==> config.mk <==
export PLATFORM = asap7
export DESIGN_NAME = pipe_stage_skid_flat
export DESIGN_NICKNAME = d
export VERILOG_FILES = /design/src/rtl/pipe_stage_skid_if.sv /design/src/rtl/pipe_stage_skid.sv /design/src/flat_wrapper.sv
export SDC_FILE = /design/constraint.sdc
export NUM_CORES = 1
export LEC_CHECK = 0
export BUFFER_PORTS_ARGS = -buffer_cell BUFx2_ASAP7_75t_R
export CAP_MARGIN = 40
export CORE_MARGIN = 1
export CORE_UTILIZATION = 59
export CORNER = TC
export CTS_CLUSTER_DIAMETER = 5
export DETAILED_ROUTE_END_ITERATION = 10
export HOLD_SLACK_MARGIN = 8.0
export PLACE_DENSITY_LB_ADDON = 0.25
export SLEW_MARGIN = 20
export SYNTH_ARGS = -nofsm -noshare
export SYNTH_HDL_FRONTEND = slang
export SYNTH_SLANG_ARGS = --single-unit
==> constraint.sdc <==
# times in ps, capacitances in fF
create_clock -name clk -period 457 [get_ports clk]
set_input_delay 22.85 -clock clk [delete_from_list [all_inputs] [get_ports clk]]
set_output_delay 22.85 -clock clk [all_outputs]
set_load 3 [all_outputs]
==> src/rtl/pipe_stage_skid_if.sv <==
// Valid/ready stream carrying a control bundle and a data bundle between pipeline stages.
interface pipe_stage_skid_if #(
    parameter int W      = 16,
    parameter int CTRL_W = 19
);
    logic              valid;
    logic              ready;
    logic [CTRL_W-1:0] ctrl;
    logic [W-1:0]      data;

    modport master (output valid, ctrl, data, input ready);
    modport slave  (input valid, ctrl, data, output ready);
endinterface

==> src/rtl/pipe_stage_skid.sv <==
// Handshaked inter-stage register with 2-entry skid buffer and flush-to-bubble.
// Define PIPE_STAGE_PARITY_EN to store an even-parity bit per entry and flag corruption on err.
module pipe_stage_skid #(
    parameter int W      = 16,
    parameter int CTRL_W = 19
) (
    input  logic                 clk,
    input  logic                 rst,
    input  logic                 flush,
    pipe_stage_skid_if.slave     up,
    pipe_stage_skid_if.master    dn,
    output logic                 err
);
    typedef enum logic [1:0] {EMPTY, ONE, FULL} state_t;

    state_t            state;
    logic [CTRL_W-1:0] main_ctrl, skid_ctrl;
    logic [W-1:0]      main_data, skid_data;
    logic              in_fire, out_fire;
    logic              ld_main_in, ld_main_skid, ld_skid;

    assign up.ready = (state != FULL);
    assign dn.valid = (state != EMPTY);
    assign dn.ctrl  = dn.valid ? main_ctrl : '0;
    assign dn.data  = main_data;

    assign in_fire  = up.valid & up.ready;
    assign out_fire = dn.valid & dn.ready;

    // Load strobes shared by the entry registers and the optional parity bits.
    always_comb begin
        ld_main_in   = 1'b0;
        ld_main_skid = 1'b0;
        ld_skid      = 1'b0;
        if (!flush) begin
            ld_main_in   = in_fire & ((state == EMPTY) | ((state == ONE) & out_fire));
            ld_skid      = in_fire & (state == ONE) & ~out_fire;
            ld_main_skid = (state == FULL) & out_fire;
        end
    end

    always_ff @(posedge clk) begin
        if (rst) begin
            state     <= EMPTY;
            main_ctrl <= '0;
            main_data <= '0;
            skid_ctrl <= '0;
            skid_data <= '0;
        end else begin
            if (ld_main_in) begin
                main_ctrl <= up.ctrl;
                main_data <= up.data;
            end else if (ld_main_skid) begin
                main_ctrl <= skid_ctrl;
                main_data <= skid_data;
            end
            if (ld_skid) begin
                skid_ctrl <= up.ctrl;
                skid_data <= up.data;
            end
            // Flush only empties the stage; out_data keeps its last value.
            if (flush) begin
                state <= EMPTY;
            end else begin
                case (state)
                    EMPTY: if (in_fire) state <= ONE;
                    ONE: begin
                        if (in_fire && !out_fire)      state <= FULL;
                        else if (!in_fire && out_fire) state <= EMPTY;
                    end
                    FULL:    if (out_fire) state <= ONE;
                    default: state <= EMPTY;
                endcase
            end
        end
    end

`ifdef PIPE_STAGE_PARITY_EN
    logic main_par, skid_par;

    always_ff @(posedge clk) begin
        if (rst) begin
            main_par <= 1'b0;
            skid_par <= 1'b0;
        end else begin
            if (ld_main_in)        main_par <= ^{up.ctrl, up.data};
            else if (ld_main_skid) main_par <= skid_par;
            if (ld_skid)           skid_par <= ^{up.ctrl, up.data};
        end
    end

    assign err = dn.valid & (main_par != ^{main_ctrl, main_data});
`else
    assign err = 1'b0;
`endif
endmodule
==> src/flat_wrapper.sv <==
// flat-port wrapper written by rule: the top's interface ports become plain ports
module pipe_stage_skid_flat 
#(
    parameter int W      = 16,
    parameter int CTRL_W = 19
)
  (clk, rst, flush, err, up_valid, up_ctrl, up_data, up_ready, dn_valid, dn_ctrl, dn_data, dn_ready);
  pipe_stage_skid_if #(.W(W), .CTRL_W(CTRL_W)) up_i ();
  pipe_stage_skid_if #(.W(W), .CTRL_W(CTRL_W)) dn_i ();
  input  logic clk;
  input  logic rst;
  input  logic flush;
  output logic err;
  input wire logic [$bits(up_i.valid)-1:0] up_valid;
  input wire logic [$bits(up_i.ctrl)-1:0] up_ctrl;
  input wire logic [$bits(up_i.data)-1:0] up_data;
  output wire logic [$bits(up_i.ready)-1:0] up_ready;
  output wire logic [$bits(dn_i.valid)-1:0] dn_valid;
  output wire logic [$bits(dn_i.ctrl)-1:0] dn_ctrl;
  output wire logic [$bits(dn_i.data)-1:0] dn_data;
  input wire logic [$bits(dn_i.ready)-1:0] dn_ready;
  assign up_i.valid = up_valid;
  assign up_i.ctrl = up_ctrl;
  assign up_i.data = up_data;
  assign up_ready = up_i.ready;
  assign dn_valid = dn_i.valid;
  assign dn_ctrl = dn_i.ctrl;
  assign dn_data = dn_i.data;
  assign dn_i.ready = dn_ready;
  pipe_stage_skid #(.W(W), .CTRL_W(CTRL_W)) u_core (.clk(clk), .rst(rst), .flush(flush), .up(up_i), .dn(dn_i), .err(err));
endmodule
==> asap7_excerpts/config.mk <==
# From asap7/config.mk (excerpt)
# A value set with ?= is a default, which the design's own settings replace.
export DONT_USE_CELLS          = *x1p*_ASAP7* *xp*_ASAP7*
export DONT_USE_CELLS          += SDF* ICG*
export PLACE_DENSITY ?= 0.60
export MIN_ROUTING_LAYER       ?= M2
export MIN_CLK_ROUTING_LAYER   ?= M4
export MAX_ROUTING_LAYER       ?= M7
==> asap7_excerpts/tech.lef <==
# From asap7/lef/asap7_tech_1x_201209.lef (excerpt)
LAYER M1
  TYPE ROUTING ;
  DIRECTION VERTICAL ;
  PITCH 0.036 ;
  WIDTH 0.018 ;
END M1
LAYER M2
  TYPE ROUTING ;
  DIRECTION HORIZONTAL ;
  WIDTH 0.018 ;
  PITCH 0.045 0.036 ;
END M2
LAYER M3
  TYPE ROUTING ;
  DIRECTION VERTICAL ;
  PITCH 0.036 ;
  WIDTH 0.018 ;
END M3
LAYER M4
  TYPE ROUTING ;
  DIRECTION HORIZONTAL ;
  PITCH 0.048 ;
  WIDTH 0.024 ;
END M4
LAYER M5
  TYPE ROUTING ;
  DIRECTION VERTICAL ;
  PITCH 0.048 ;
  WIDTH 0.024 ;
END M5
LAYER M6
  TYPE ROUTING ;
  DIRECTION HORIZONTAL ;
  PITCH 0.064 ;
  WIDTH 0.032 ;
END M6
LAYER M7
  TYPE ROUTING ;
  DIRECTION VERTICAL ;
  PITCH 0.064 ;
  WIDTH 0.032 ;
  TYPE ROUTING ;
  DIRECTION VERTICAL ;
END M7
# From asap7/lef/asap7sc7p5t_28_R_1x_220121a.lef (excerpt)
SITE asap7sc7p5t
  CLASS CORE ;
  SIZE 0.054 BY 0.270 ;
END asap7sc7p5t
==> asap7_excerpts/setRC.tcl <==
# From asap7/setRC.tcl (excerpt)
# Resistance in kohm and capacitance in fF, per um of wire. Final timing uses extracted values instead.
set_layer_rc -layer M2 -resistance 4.62311E-02 -capacitance 1.84542E-01
set_layer_rc -layer M3 -resistance 3.63251E-02 -capacitance 1.53955E-01
set_layer_rc -layer M4 -resistance 2.03083E-02 -capacitance 1.89434E-01
set_layer_rc -layer M5 -resistance 1.93005E-02 -capacitance 1.71593E-01
set_layer_rc -layer M6 -resistance 1.18619E-02 -capacitance 1.76146E-01
set_layer_rc -layer M7 -resistance 1.25311E-02 -capacitance 1.47030E-01
set_wire_rc -signal -resistance 3.23151E-02 -capacitance 1.73323E-01
set_wire_rc -clock -resistance 5.13971E-02 -capacitance 1.44549E-01
==> asap7_excerpts/cells.lib <==
/* Excerpt of the cell library that the flow read, with its values unchanged. Cells: for some kinds
   of gate, the type with the most instances after synthesis (run 1). It also covers part of the
   worst setup path after synthesis (run 1). Delay tables are given for some arcs of that path, cut
   to the rows and columns near its slews and loads. Of an arc's conditions, only those that set its
   delay on the path are kept. Units and nominal conditions, the same in each file, are given once.
   Everything else is left out. */
/* asap7/lib/NLDM/asap7sc7p5t_AO_RVT_TT_nldm_211120.lib.gz */
library (asap7sc7p5t_AO_RVT_TT_nldm_211120) {
  delay_model : table_lookup;
  capacitive_load_unit (1,ff);
  leakage_power_unit : "1pW";
  time_unit : "1ps";
  voltage_unit : "1V";
  nom_temperature : 25;
  nom_voltage : 0.7;
  operating_conditions (PVT_0P7V_25C) {
    process : 1;
    temperature : 25;
    voltage : 0.7;
  }
  lu_table_template (delay_template_7x7_x1) {
    variable_1 : input_net_transition;
    variable_2 : total_output_net_capacitance;
  }
  cell (AO21x1_ASAP7_75t_R) {
    area : 0.08748;
    pin (Y) {
      direction : output;
      function : "(A1 * A2) + (B)";
      timing () {
        related_pin : "A2";
        timing_sense : positive_unate;
        timing_type : combinational;
        cell_fall (delay_template_7x7_x1) {
          index_1 ("20, 40, 80");
          index_2 ("0.72, 1.44");
          values ( \
            "23.3386, 26.3504", \
            "28.2761, 31.4172", \
            "35.1346, 38.3814" \
          );
        }
      }
    }
    pin (A1) {
      direction : input;
      capacitance : 0.556025;
      rise_capacitance : 0.556025;
      fall_capacitance : 0.547479;
    }
    pin (A2) {
      direction : input;
      capacitance : 0.57002;
      rise_capacitance : 0.57002;
      fall_capacitance : 0.56961;
    }
    pin (B) {
      direction : input;
      capacitance : 0.570737;
      rise_capacitance : 0.56451;
      fall_capacitance : 0.570737;
    }
  }
}
/* asap7/lib/NLDM/asap7sc7p5t_INVBUF_RVT_TT_nldm_220122.lib.gz */
library (asap7sc7p5t_INVBUF_RVT_TT_nldm_211120) {
  lu_table_template (delay_template_7x7_x1) {
    variable_1 : input_net_transition;
    variable_2 : total_output_net_capacitance;
  }
  cell (BUFx6f_ASAP7_75t_R) {
    area : 0.1458;
    pin (Y) {
      direction : output;
      function : "A";
      timing () {
        related_pin : "A";
        timing_sense : positive_unate;
        timing_type : combinational;
        cell_fall (delay_template_7x7_x1) {
          index_1 ("10, 20");
          index_2 ("2.88, 5.76, 11.52, 23.04");
          values ( \
            "17.6858, 19.9362, 23.7036, 30.4251", \
            "21.2604, 23.4789, 27.2467, 33.9522" \
          );
        }
      }
    }
    pin (A) {
      direction : input;
      capacitance : 1.20287;
      rise_capacitance : 1.20169;
      fall_capacitance : 1.20287;
    }
  }
}
/* asap7/lib/NLDM/asap7sc7p5t_OA_RVT_TT_nldm_211120.lib.gz */
library (asap7sc7p5t_OA_RVT_TT_nldm_211120) {
  lu_table_template (delay_template_7x7_x1) {
    variable_1 : input_net_transition;
    variable_2 : total_output_net_capacitance;
  }
  cell (OA211x2_ASAP7_75t_R) {
    area : 0.11664;
    leakage_power () {
      value : 158.446;
    }
    pin (Y) {
      direction : output;
      function : "(A1 * B * C) + (A2 * B * C)";
    }
    pin (A1) {
      direction : input;
      capacitance : 0.488092;
      rise_capacitance : 0.483123;
      fall_capacitance : 0.488092;
    }
    pin (A2) {
      direction : input;
      capacitance : 0.516908;
      rise_capacitance : 0.516651;
      fall_capacitance : 0.516908;
    }
    pin (B) {
      direction : input;
      capacitance : 0.393812;
      rise_capacitance : 0.393812;
      fall_capacitance : 0.387549;
    }
    pin (C) {
      direction : input;
      capacitance : 0.404454;
      rise_capacitance : 0.404454;
      fall_capacitance : 0.395856;
    }
  }
  cell (OAI22x1_ASAP7_75t_R) {
    area : 0.1458;
    pin (Y) {
      direction : output;
      function : "(!A1 * !A2) + (!B1 * !B2)";
      timing () {
        related_pin : "A2";
        timing_sense : negative_unate;
        timing_type : combinational;
        when : "(!A1 * B1 * !B2)";
        cell_rise (delay_template_7x7_x1) {
          index_1 ("10, 20");
          index_2 ("0.72, 1.44");
          values ( \
            "11.6709, 14.6971", \
            "14.684, 17.8365" \
          );
        }
      }
    }
    pin (A1) {
      direction : input;
      capacitance : 1.07027;
      rise_capacitance : 1.05422;
      fall_capacitance : 1.07027;
    }
    pin (A2) {
      direction : input;
      capacitance : 1.2082;
      rise_capacitance : 1.2082;
      fall_capacitance : 1.20629;
    }
    pin (B1) {
      direction : input;
      capacitance : 0.978748;
      rise_capacitance : 0.977069;
      fall_capacitance : 0.978748;
    }
    pin (B2) {
      direction : input;
      capacitance : 1.12179;
      rise_capacitance : 1.12179;
      fall_capacitance : 1.1063;
    }
  }
}
/* asap7/lib/NLDM/asap7sc7p5t_SEQ_RVT_TT_nldm_220123.lib */
library (asap7sc7p5t_SEQ_RVT_TT_nldm_220123) {
  lu_table_template (delay_template_7x7) {
    variable_1 : input_net_transition;
    variable_2 : total_output_net_capacitance;
  }
  cell (DFFHQNx1_ASAP7_75t_R) {
    area : 0.2916;
    leakage_power () {
      value : 229.737;
    }
    pin (QN) {
      direction : output;
      function : "IQN";
      timing () {
        related_pin : "CLK";
        timing_sense : non_unate;
        timing_type : rising_edge;
        cell_fall (delay_template_7x7) {
          index_1 ("5, 10");
          index_2 ("2.88, 5.76, 11.52");
          values ( \
            "58.9449, 71.3712, 92.0028", \
            "60.6831, 73.1098, 93.7363" \
          );
        }
      }
    }
    pin (CLK) {
      direction : input;
      capacitance : 0.474736;
      rise_capacitance : 0.474467;
      fall_capacitance : 0.474736;
    }
    pin (D) {
      direction : input;
      capacitance : 0.558822;
      rise_capacitance : 0.558822;
      fall_capacitance : 0.555706;
    }
    ff (IQN,IQNN) {
      clocked_on : "CLK";
      next_state : "!D";
    }
  }
}
/* asap7/lib/NLDM/asap7sc7p5t_SIMPLE_RVT_TT_nldm_211120.lib.gz */
library (asap7sc7p5t_SIMPLE_RVT_TT_nldm_211120) {
  cell (NAND2x1_ASAP7_75t_R) {
    area : 0.08748;
    leakage_power () {
      value : 91.2355;
    }
    pin (Y) {
      direction : output;
      function : "(!A) + (!B)";
    }
    pin (A) {
      direction : input;
      capacitance : 0.990183;
      rise_capacitance : 0.990183;
      fall_capacitance : 0.953971;
    }
    pin (B) {
      direction : input;
      capacitance : 0.990331;
      rise_capacitance : 0.988843;
      fall_capacitance : 0.990331;
    }
  }
}
# Word-level counts from Yosys, hierarchy flattened
# Cells that the tools add are included.
[totals]
reg_bits = 72
latch_bits = 0
mem_bits_rw = 0
romBits = 0
inputBits = 40
output_inout_bits = 38
elab_cells = 42
memories = 0
[op_classes]
add_sub_neg = 0
n_mul = 0
n_div = 0
magnitude_cmp = 0
n_eq_ne = 6
shifts = 0
muxes = 13
bitwise = 9
n_reduce_logical = 9
[op_table]
columns = ["op", "n"]
rows = [
  ["$mux 19", 3],
  ["$mux 16", 2],
  ["$mux 2", 4],
  ["$and 1x1->1", 7],
  ["$pmux 2 s3", 1],
  ["$ne 2x1->1 const B", 2],
  ["$reduce_bool 2->1", 2],
  ["$mux 1", 3],
  ["$ne 3x3->1 const B", 1],
  ["$reduce_and 3->1", 1],
  ["$eq 2x1->1 const B", 1],
  ["$eq 2x2->1 const B", 1],
  ["$logic_and 1x1->1", 2],
  ["$logic_not 1->1", 2],
  ["$logic_not 2->1", 1],
  ["$ne 2x2->1 const B", 1],
  ["$reduce_or 2->1", 1],
  ["$not 1->1", 1],
  ["$or 1x1->1", 1],
]

# Logic depth before layout (Yosys ltp)
# Gate-level depths: netlist (run 1).
[logic_depth]
ltp_word = 7
mapped_depth = 8

# Worst setup path after synthesis (run 1)
# Ideal clock, no wire load.
[synth_path]
path_kind = "register -> register"
from = "register u_core.state[1]"
to = "register u_core.main_ctrl[0]"
t_arrival_ps = 247.2
required_time_ps = 436.2
path_slack_ps = 189.0
stages_incl_launch_ff = 8
synth_period_minus_slack_ps = 268.0
cell_sequence = "DFFHQNx1 -> OA211x2 -> BUFx6f -> AO21x1 -> AO21x1 -> BUFx6f -> BUFx12f -> OAI22x1"
[synth_via]
elab_chain_cells = 7
word_cells_on_any_way = 15
[synth_lines]
columns = ["element", "line_no", "source"]
rows = [
  ["start, declared", "pipe_stage_skid.sv:16", "state_t state;"],
  ["start signal, assigned", "pipe_stage_skid.sv:44", "state <= EMPTY;"],
  ["start signal, assigned", "pipe_stage_skid.sv:63", "state <= EMPTY;"],
  ["start signal, assigned", "pipe_stage_skid.sv:66", "EMPTY: if (in_fire) state <= ONE;"],
  ["$reduce_bool 2->1", "pipe_stage_skid.sv:23", "assign dn.valid = (state != EMPTY);"],
  ["$and 1x1->1", "pipe_stage_skid.sv:28", "assign out_fire = dn.valid & dn.ready;"],
  ["$and 1x1->1", "pipe_stage_skid.sv:36", "ld_main_in = in_fire & ((state == EMPTY) | ((state == ONE) & out_fire));"],
  ["$or 1x1->1", "pipe_stage_skid.sv:36", ""],
  ["$and 1x1->1", "pipe_stage_skid.sv:36", ""],
  ["$mux 1", "pipe_stage_skid.sv:35", "if (!flush) begin"],
  ["$mux 19 / $reduce_bool 2->1 (equally long branches)", "--", ""],
  ["end signal, assigned", "pipe_stage_skid.sv:51", "main_ctrl <= up.ctrl;"],
  ["end signal, assigned", "pipe_stage_skid.sv:54", "main_ctrl <= skid_ctrl;"],
  ["end, declared", "pipe_stage_skid.sv:17", "logic [CTRL_W-1:0] main_ctrl, skid_ctrl;"],
]
# Parallel ways exist; a longest one is shown, timed or not.
# A chain may end at the register's enable or synchronous reset.

# Worst setup path after layout (run 1)
[layout_path]
from = "register u_core.state[0]"
to = "register u_core.main_data[5], in the netlist u_core.dn.data[5]"
[layout_via]
elab_chain_cells = 7
word_cells_on_any_way = 15
[layout_lines]
columns = ["element", "line_no", "source"]
rows = [
  ["$reduce_bool 2->1", "pipe_stage_skid.sv:23", ""],
  ["$and 1x1->1", "pipe_stage_skid.sv:28", ""],
  ["$and 1x1->1", "pipe_stage_skid.sv:36", ""],
  ["$or 1x1->1", "pipe_stage_skid.sv:36", ""],
  ["$and 1x1->1", "pipe_stage_skid.sv:36", ""],
  ["$mux 1", "pipe_stage_skid.sv:35", ""],
  ["$mux 16 / $reduce_bool 2->1 (equally long branches)", "--", ""],
  ["end signal, assigned", "pipe_stage_skid.sv:52", "main_data <= up.data;"],
  ["end signal, assigned", "pipe_stage_skid.sv:55", "main_data <= skid_data;"],
  ["end, declared", "pipe_stage_skid.sv:18", "logic [W-1:0] main_data, skid_data;"],
]
# Parallel ways exist; a longest one is shown, timed or not.

# Use of the excerpt's cells after synthesis (run 1)
[synth_cells_by_type]
columns = ["lib_cell", "n", "area_um2"]
rows = [
  ["DFFHQNx1", 72, 20.995],
  ["NAND2x1", 72, 6.299],
  ["OA211x2", 36, 4.199],
  ["OAI22x1", 35, 5.103],
  ["BUFx6f", 3, 0.437],
  ["AO21x1", 3, 0.262],
  ["types not in the excerpt (14)", 114, 9.987],
  ["all cells", 335, 47.283],
]

# Worst setup path after synthesis (run 1), arc by arc
# Ideal clock, no wire load.
[synth_path_start]
path_kind = "register -> register"
launch_clk_at_ps = 0.0
[synth_path_arcs]
columns = ["lib_cell", "pins", "edge_in_out", "in_slew_ps", "output_load_fF", "cell_delay_ps"]
rows = [
  ["DFFHQNx1", "CLK->QN", "rise->fall", 0.0, 3.91, 61.6],
  ["OA211x2", "C->Y", "fall->fall", 41.5, 1.20, 49.6],
  ["BUFx6f", "A->Y", "fall->fall", 14.8, 4.31, 20.5],
  ["AO21x1", "B->Y", "fall->fall", 9.7, 2.42, 28.6],
  ["AO21x1", "A2->Y", "fall->fall", 20.8, 1.20, 25.6],
  ["BUFx6f", "A->Y", "fall->fall", 13.0, 12.83, 25.5],
  ["BUFx12f", "A->Y", "fall->fall", 19.2, 12.06, 23.9],
  ["OAI22x1", "A2->Y", "fall->rise", 12.7, 0.56, 11.8],
]
[synth_path_end]
t_arrival_ps = 247.2
required_time_ps = 436.2
path_slack_ps = 189.0

==> results_dict.tcl, run 1 <==
set metrics [dict create \
    leakage_nw 53.4 \
    hold_ws_ps 10.6 \
    rsz0062_at_grt "no" \
    gp_congestion 0.514 \
    rows 32 \
    arrival_ps 370 \
    antennaDiodeCount 0 \
    hold_buffers 75 \
    io_pins 78 \
    numCtsBuffers 9 \
    die-width_um 11.0 \
    m2_length_um 346 \
    tightest_slew_ps 236 \
    drtIter0Drc 86 \
    cts_tree "built" \
    final_util_pct 78.3 \
    grt_pass1_wl_um 1460 \
    yosys.area_share.adder_pct 0 \
    cp-start-kind "flip-flop" \
    worstSetupPathType "flip-flop to flip-flop" \
    yosys_warnings 1 \
    drive_above_1_share_pct 53.2 \
    die_area_um2 120 \
    start_util_pct 61.4 \
    port_buffers 76 \
    synthCells 335 \
    min_path_type "primary input to flip-flop" \
    cts_max_path_buffers 2 \
    cp-end-kind "flip-flop" \
    fin_nets 524 \
    fmax_ghz 3.08 \
    max-slew-margin-rel_pct 26.2 \
    synth-seq-cells 72 \
    synth_largest_area_cell "DFFHQNx1" \
    synth_area_per_cell_um2 0.141 \
    viasPerCell 6.33 \
    wire_per_inst_um 1.59 \
    m3_length_um 417 \
    postCtsSetupBuffers 0 \
    routed_wl_um 878 \
    syn-num-nets 375 \
    area_delta_synth_final_pct 27.5 \
    maxCapViolCount 0 \
    grt-ovfl-total 0 \
    grt_pass1_vias 3361 \
    ir_drop_uv 1850 \
    drc 0 \
    finClkSkew_ps 6.47 \
    track_usage_pct 9.09 \
    fin_crit_sh_pct 71.0 \
    cp_max_fo 35 \
    cts-htree-levels 3 \
    die_y_um 11.0 \
    clk_latency_ps 65 \
    required_ps 502 \
    wl_m4_um 76 \
    place_hpwl_um 514 \
    period_minus_slack_ps 324 \
    yosys.area_share.simple_pct 18.6 \
    synth-xor-area-share_pct 0 \
    power.density_nw_per_um2 6180 \
    hold_viol_final 0 \
    synth-compound-area-share_pct 28.6 \
    synth_top_area_share_pct 44.4 \
    ys_seq_area_share_pct 44.4 \
    maxSlewViolCount 0 \
    cts-root-buf "BUFx2" \
    syn_area_um2 47.3 \
    synthTopCellsByArea "DFFHQNx1, NAND2x1, OAI22x1, OA211x2, OA21x2" \
    setup_viol 0 \
    cts_resized 0 \
    cts.sinks 72 \
    ant_nets 0 \
    status "finished clean" \
    synth_cell_types 20 \
    core_um2 77.0 \
    clk_pin_slew_ps 38 \
    grt_max_degree 71 \
    dr.pass1.iters 4 \
    synth_comb_area_leader "compound AO/OA/AOI/OAI gates" \
    finalSetupTns_ps 0 \
    vias 3503 \
]
==> per-layer routing <==
layer	vias up	part of all wire, %	track usage, %
M7	-	0	0
M6	0	0	0
M5	0	4.2	3.93
M4	48	8.7	2.89
M3	188	47	17.2
M2	1826	39	20.6
M1	1441	-	-
==> kinds of logic after synthesis <==
kind of cell / count (synthesis)
AO/OA/AOI/OAI: 112
AND/OR/NAND/NOR: 99
flip-flops: 72
buffers and inverters: 51
other: 1
==> sequential cells by signal, indices dropped and copies added (netlist names) <==
name,flops
u_core.main_ctrl,19
u_core.skid_ctrl,19
u_core.dn.data,16
u_core.skid_data,16
u_core.state,2
==> synthesized netlist by cell type <==
master and number:
DFFHQNx1 72, NAND2x1 72, OA211x2 36, OA21x2 35, OAI22x1 35, BUFx2 21, INVx1 21, NOR2x1 20
AND2x2 3, AO21x1 3, BUFx12f 3, BUFx3 3, BUFx6f 3, OAI21x1 2, AND3x1 1, AO22x1 1
NAND2x2 1, NOR3x1 1, OR4x1 1, TIELOx1 1
==> final cells by class <==
type / instances / area [um2]
timing repair buffer: 168 / 12.6
tie: 1 / 0.0437
inverter: 21 / 0.919
multi-input combinational: 211 / 22.3
clock inverter: 3 / 0.248
sequential: 72 / 21.0
tap: 64 / 1.87
fill: 371 / 16.7
clock buffer: 13 / 1.30
==> power by group <==
group	switching, mW	internal [mW]
registers	0.00393	0.192
clock network	0.0673	0.0490
logic	0.0306	0.0302
total	0.102	0.271
==> critical path, stage by stage, from the launching register on <==
cell and delay [ps]:
DFFHQNx1 83, OA211x2 44, AO21x1 30, AO21x2 98, OAI22x1 36
==> per-stage QoR <==
step | power [mW] | worst slack, ps | instance area (um2) | cells
2_1_floorplan | 0.243 | 189 | 47.3 | 335
3_3_place_gp | 0.251 | 152 | 51.9 | 447
3_5_place_dp | 0.252 | 147 | 52.2 | 448
4_1_cts | 0.371 | 136 | 59.3 | 539
5_1_grt | 0.382 | 123 | 60.3 | 553
6_report | 0.373 | 133 | 60.3 | 553
==> layout by cell type (no fill, tap or decap), types with 2 or more instances in the layout <==
master / count
OAI22x1: 35
BUFx10: 2
OA211x2: 36
BUFx4f: 2
OAI21x1: 2
AND2x2: 3
BUFx2: 174
DFFHQNx1: 72
OA21x2: 35
AO21x1: 2
INVx1: 21
NAND2x1: 72
INVx3: 2
NOR2x1: 20
==> final timing paths <==
| kind | from | to | slack (ps) | depth (start not counted) |
|---|---|---|---|---|
| worst min register to register | u_core.dn.data[15]$_SDFFE_PP0P_ | u_core.dn.data[15]$_SDFFE_PP0P_ | 50 | 1 |
| worst max register to register | u_core.state[0]$_SDFFE_PP0P_ | u_core.dn.data[5]$_SDFFE_PP0P_ | 133 | 4 |
| worst max-delay path | u_core.state[0]$_SDFFE_PP0P_ | u_core.dn.data[5]$_SDFFE_PP0P_ | 133 | 4 |
| worst min-delay path | up_data[1] | u_core.dn.data[1]$_SDFFE_PP0P_ | 11 | 5 |
Note: power is estimated with default switching activity, not from simulation.
==> run 2, diff against run 1 <==
--- a/config.mk
+++ b/config.mk
@@ -8,7 +8,7 @@
 export BUFFER_PORTS_ARGS = -buffer_cell BUFx2_ASAP7_75t_R
 export CAP_MARGIN = 40
 export CORE_MARGIN = 1
-export CORE_UTILIZATION = 59
+export CORE_UTILIZATION = 55
 export CORNER = TC
 export CTS_CLUSTER_DIAMETER = 5
 export DETAILED_ROUTE_END_ITERATION = 10
==> constraint.sdc (replaced) <==
# times in ps, capacitances in fF
create_clock -name clk -period 320 [get_ports clk]
set_input_delay 16 -clock clk [delete_from_list [all_inputs] [get_ports clk]]
set_output_delay 16 -clock clk [all_outputs]
set_load 3 [all_outputs]
==> run 2 against run 1 <==
Against the previous run:
- clock power increased by 58%
- largest power group unchanged
- critical endpoint is now u_core.skid_data[13]$_SDFFE_PP0P_
- total power increased by 47%
- final area increased by 0.60%
- critical path type unchanged
- global-route usage decreased by 0.091 points
==> results_dict.tcl, run 2 (synthesized netlist as in run 1, its figures left out) <==
set metrics [dict create \
    postCtsSetupBuffers 0 \
    cp_max_fo 70 \
    cts.sinks 72 \
    setup_ws_ps 6.26 \
    cp.buffers_inverters 1 \
    numCtsBuffers 9 \
    slowest_delay_ps 76 \
    critPathTopFamily "simple AND/OR/NAND/NOR gates" \
    antennaDiodeCount 0 \
    fin_crit_sh_pct 98.0 \
    core_um2 84.8 \
    wire_per_inst_um 1.63 \
    gp_congestion 0.525 \
    reg_top3 "u_core.main_ctrl (19), u_core.skid_ctrl (19)" \
    regToRegStartpoint "u_core.state[1]$_SDFFE_PP0P_" \
    grt-ovfl-total 0 \
    die_area_um2 127 \
    required_ps 369 \
    place_hpwl_um 563 \
    port_buffers 76 \
    start_util_pct 55.8 \
    endpoint "u_core.skid_data[13]$_SDFFE_PP0P_" \
    final_cells 556 \
    reg2reg_setup_slack_ps 6 \
    drive_above_1_share_pct 53.1 \
    viasPerCell 6.34 \
    finClkSkew_ps 6.80 \
    clk_latency_ps 64 \
    area_delta_synth_final_pct 28.2 \
    cts_resized 0 \
    rsz0062_at_grt "no" \
    place_ws_ps 45.1 \
    hold_ws_ps 14.5 \
    tightest_slew_ps 205 \
    cts-htree-levels 3 \
    r2r_end "u_core.skid_data[13]$_SDFFE_PP0P_" \
    rows 34 \
    arrival_ps 363 \
    worstSetupPathType "flip-flop to flip-flop" \
    leakage_nw 54.3 \
    status "finished clean" \
    setup_viol 0 \
    hold_viol_final 0 \
    dp.cells 457 \
    power.density_nw_per_um2 9060 \
    cts_max_path_buffers 2 \
    cpMaxStageDelayCell "DFFHQNx1" \
    drtIter0Drc 82 \
    hold_buffers 80 \
    final_cell_mix "BUFx2, NAND2x1, DFFHQNx1" \
    fin_nets 523 \
    drc 0 \
    cts_tree "built" \
    vias 3523 \
    ant_nets 0 \
    maxSlewViolCount 0 \
    final_util_pct 71.5 \
    finalSetupTns_ps 0 \
    reg2reg_depth 5 \
    path_common_cell "NAND2x1" \
    clk_pin_slew_ps 37 \
    routed_wl_um 907 \
    ir_drop_uv 2770 \
    cp.depth 5 \
    grt_pass1_wl_um 1480 \
    io_pins 78 \
    track_usage_pct 9.00 \
    crit_chain "NAND2x1, OR4x1, BUFx6f, NAND2x1, OA211x2" \
    cp-start-kind "flip-flop" \
    maxCapViolCount 0 \
    dr.pass1.iters 4 \
    die_y_um 11.3 \
    die-width_um 11.3 \
    max-slew-margin-rel_pct 36.0 \
    grt_max_degree 71 \
    cts-root-buf "BUFx2" \
    min_path_type "primary input to flip-flop" \
    final_common_cell "BUFx2" \
    grt_pass1_vias 3570 \
    period_minus_slack_ps 314 \
    fmax_ghz 3.19 \
    cp-end-kind "flip-flop" \
    critPathLaunch "u_core.state[1]$_SDFFE_PP0P_" \
]
[run 2: changes by cell type in the layout (fill, tap and decap cells not counted)]
cell	delta
BUFx10	+2
BUFx4f	-1
INVx5	-1
BUFx16f	-1
BUFx3	+1
BUFx2	-4
INVx3	-2
BUFx6f	+5
[run 2: where the power goes]
part	leakage [nW]	internal [mW]	switching, mW	total [mW]
sequential	15.8	0.274	0.00524	0.279
combinational	36.3	0.0433	0.0442	0.0875
clock	2.11	0.0918	0.0909	0.183
total	54.3	0.409	0.140	0.549
[run 2: metal layers]
metal / track usage, % / wire [um]
M4: 2.81 / 65
M6: 0 / 0
M5: 4.19 / 46
M7: 0 / 0
M2: 17.9 / 328
M3: 19.0 / 466
[run 2: metrics by stage]
stage               total power, mW  instance area [um2]
CTS                           0.548                 60.4
global placement              0.361                 52.9
global route                  0.562                 60.6
detailed placement            0.362                 52.9
finish                        0.549                 60.6
floorplan                     0.348                 47.3
[run 2: cell type report]
type	count	area (um2)
timing repair buffer	167	12.6
inverter	21	0.919
multi-input combinational	211	22.3
sequential	72	21.0
tie	1	0.0437
clock buffer	16	1.74
tap	68	1.98
fill	429	24.1
[run 2: how the worst min path moves through the flow]
stage / to / slack (ps) / startpoint / cells after the start
2_1_floorplan: u_core.state[1]$_SDFFE_PP0P_ / 27 / dn_ready / 2
3_3_place_gp: u_core.dn.data[3]$_SDFFE_PP0P_ / 52 / u_core.dn.data[3]$_SDFFE_PP0P_ / 1
3_5_place_dp: u_core.dn.data[14]$_SDFFE_PP0P_ / 52 / u_core.dn.data[14]$_SDFFE_PP0P_ / 1
4_1_cts: u_core.state[0]$_SDFFE_PP0P_ / 8 / up_valid / 4
5_1_grt: u_core.skid_data[5]$_SDFFE_PP0P_ / 8 / up_data[5] / 4
6_report: u_core.skid_ctrl[7]$_SDFFE_PP0P_ / 14 / up_ctrl[7] / 4
[run 2: tightest hold or removal path, stage by stage]
cell and delay [ps]:
BUFx2 15, BUFx2 17, BUFx2 18, OA211x2 30
==> run 3, diff against run 2 <==
--- a/config.mk
+++ b/config.mk
@@ -8,7 +8,7 @@
 export BUFFER_PORTS_ARGS = -buffer_cell BUFx2_ASAP7_75t_R
 export CAP_MARGIN = 40
 export CORE_MARGIN = 1
-export CORE_UTILIZATION = 55
+export CORE_UTILIZATION = 25
 export CORNER = TC
 export CTS_CLUSTER_DIAMETER = 5
 export DETAILED_ROUTE_END_ITERATION = 10
==> run 3 against run 2 <==
Against the previous run:
- first-iteration DRC count is 43% lower
- sequential share of layout area shrank 0.76 points
- hold slack worse by 3.4 ps
- via count down 1.8%
- die area is 95% higher
- largest cell class unchanged
==> results_dict.tcl, run 3 (synthesized netlist as in run 1, its figures left out) <==
set metrics [dict create \
    fin_area_um2 62.0 \
    final_cells 589 \
    gp_congestion 0.507 \
    grt_max_degree 71 \
    area_delta_synth_final_pct 31.1 \
    die_area_um2 248 \
    fin_crit_sh_pct 89.5 \
    drtIter0Drc 47 \
    rsz0062_at_grt "no" \
    drc 0 \
    fin_nets 524 \
    hold_viol_final 0 \
    status "finished clean" \
    fmax_ghz 3.49 \
    fillerInstances 888 \
    antennaDiodeCount 0 \
    wl_m4_um 71 \
    numCtsBuffers 9 \
    leakage_nw 55.2 \
    die-width_um 15.8 \
    viasPerCell 5.87 \
    cp-start-kind "flip-flop" \
    cts.sinks 72 \
    m3_length_um 449 \
    start_util_pct 25.5 \
    cts_max_path_buffers 2 \
    cts_resized 0 \
    port_buffers 76 \
    tightest_slew_ps 130 \
    track_usage_pct 5.02 \
    worstSetupPathType "flip-flop to output port" \
    io_pins 78 \
    cts-htree-levels 3 \
    cp-end-kind "output port" \
    cp_max_fo 20 \
    m2_length_um 396 \
    ir_drop_uv 2030 \
    die_y_um 15.8 \
    final_common_cell "BUFx2" \
    required_ps 304 \
    cpMaxStageDelayCell "AND2x2" \
    cts-root-buf "BUFx4" \
    grt_pass1_vias 3426 \
    grt-ovfl-total 0 \
    grt_pass1_wl_um 1570 \
    finClkSkew_ps 3.91 \
    ant_nets 0 \
    reg_top3 "u_core.main_ctrl (19), u_core.skid_ctrl (19)" \
    min_path_type "primary input to flip-flop" \
    cts_tree "built" \
    place_area_um2 53.8 \
    arrival_ps 270 \
    clk_latency_ps 63 \
    vias 3459 \
    core_um2 185 \
    crit_chain "BUFx3, AND2x2, NOR2x1, BUFx2" \
    setup_viol 0 \
    max-slew-margin-rel_pct 59.5 \
    rows 50 \
    clk_pin_slew_ps 23 \
    final_cell_mix "BUFx2, NAND2x1, DFFHQNx1" \
    slowest_delay_ps 61 \
    routed_wl_um 974 \
    final_util_pct 33.5 \
    hold_ws_ps 11.1 \
    dr.pass1.iters 2 \
    period_minus_slack_ps 286 \
    finalSetupTns_ps 0 \
    dp.cells 490 \
    wire_per_inst_um 1.65 \
    place_hpwl_um 632 \
    drive_above_1_share_pct 53.2 \
    maxSlewViolCount 0 \
    maxCapViolCount 0 \
    power.density_nw_per_um2 9420 \
]
[run 3: cell count changes in the layout (fill, tap and decap cells not counted), sizes merged]
| cell | previous run | this run |
|---|---|---|
| BUF | 183 | 182 |
| INV | 21 | 23 |
[run 3: area by class of cell]
| class | count | area [um2] | share of cell area (%) |
|---|---|---|---|
| clock inverter | 2 | 0.175 | 0.282 |
| inverter | 21 | 0.919 | 1.48 |
| multi-input combinational | 211 | 22.3 | 36.0 |
| tie | 1 | 0.0437 | 0.0706 |
| tap | 100 | 2.92 | 4.70 |
| clock buffer | 14 | 1.95 | 3.15 |
| sequential | 72 | 21.0 | 33.9 |
| timing repair buffer | 168 | 12.7 | 20.4 |
[run 3: stage by stage]
step | total power, mW | setup WS, ps
after floorplan | 0.348 | 52.0
after global placement | 0.362 | 56.0
after detailed placement | 0.362 | 53.3
after CTS | 0.589 | 29.9
after global routing | 0.602 | 15.0
final | 0.584 | 33.6
[run 3: critical path, delay by kind of cell (launching register included)]
kind	cells	cell delay [ps]
flip-flops	1	56
AND/OR/NAND/NOR	2	84
buffers and inverters	2	54
[run 3: worst paths after layout]
path	start	endpoint	slack, ps	cells past startpoint
setup / recovery	u_core.state[1]$_SDFFE_PP0P_	dn_ctrl[17]	34	4
hold / removal	up_ctrl[15]	u_core.main_ctrl[15]$_SDFFE_PP0P_	11	5
setup reg to reg	u_core.state[1]$_SDFFE_PP0P_	u_core.skid_ctrl[1]$_SDFFE_PP0P_	35	7
hold reg to reg	u_core.dn.data[14]$_SDFFE_PP0P_	u_core.dn.data[14]$_SDFFE_PP0P_	52	1
[run 3: power breakdown]
part           internal (mW)  total, mW  switching, mW
combinational         0.0427     0.0867         0.0440
clock                  0.119      0.218         0.0982
sequential             0.275      0.280        0.00532
total                  0.437      0.584          0.147
[run 3: routing by layer]
| layer | track usage (%) | part of all wire [%] |
|---|---|---|
| M5 | 2.36 | 5.7 |
| M4 | 2.01 | 7.3 |
| M3 | 9.61 | 46 |
| M2 | 10.6 | 41 |
| M6 | 0 | 0 |
| M7 | 0 | 0 |
[run 3: repair_timing]
| item | CTS | global route |
|---|---|---|
| endpoints found under the hold margin | 72 | 2 |
| hold buffers | 81 | 2 |
| setup buffers | 0 | 0 |
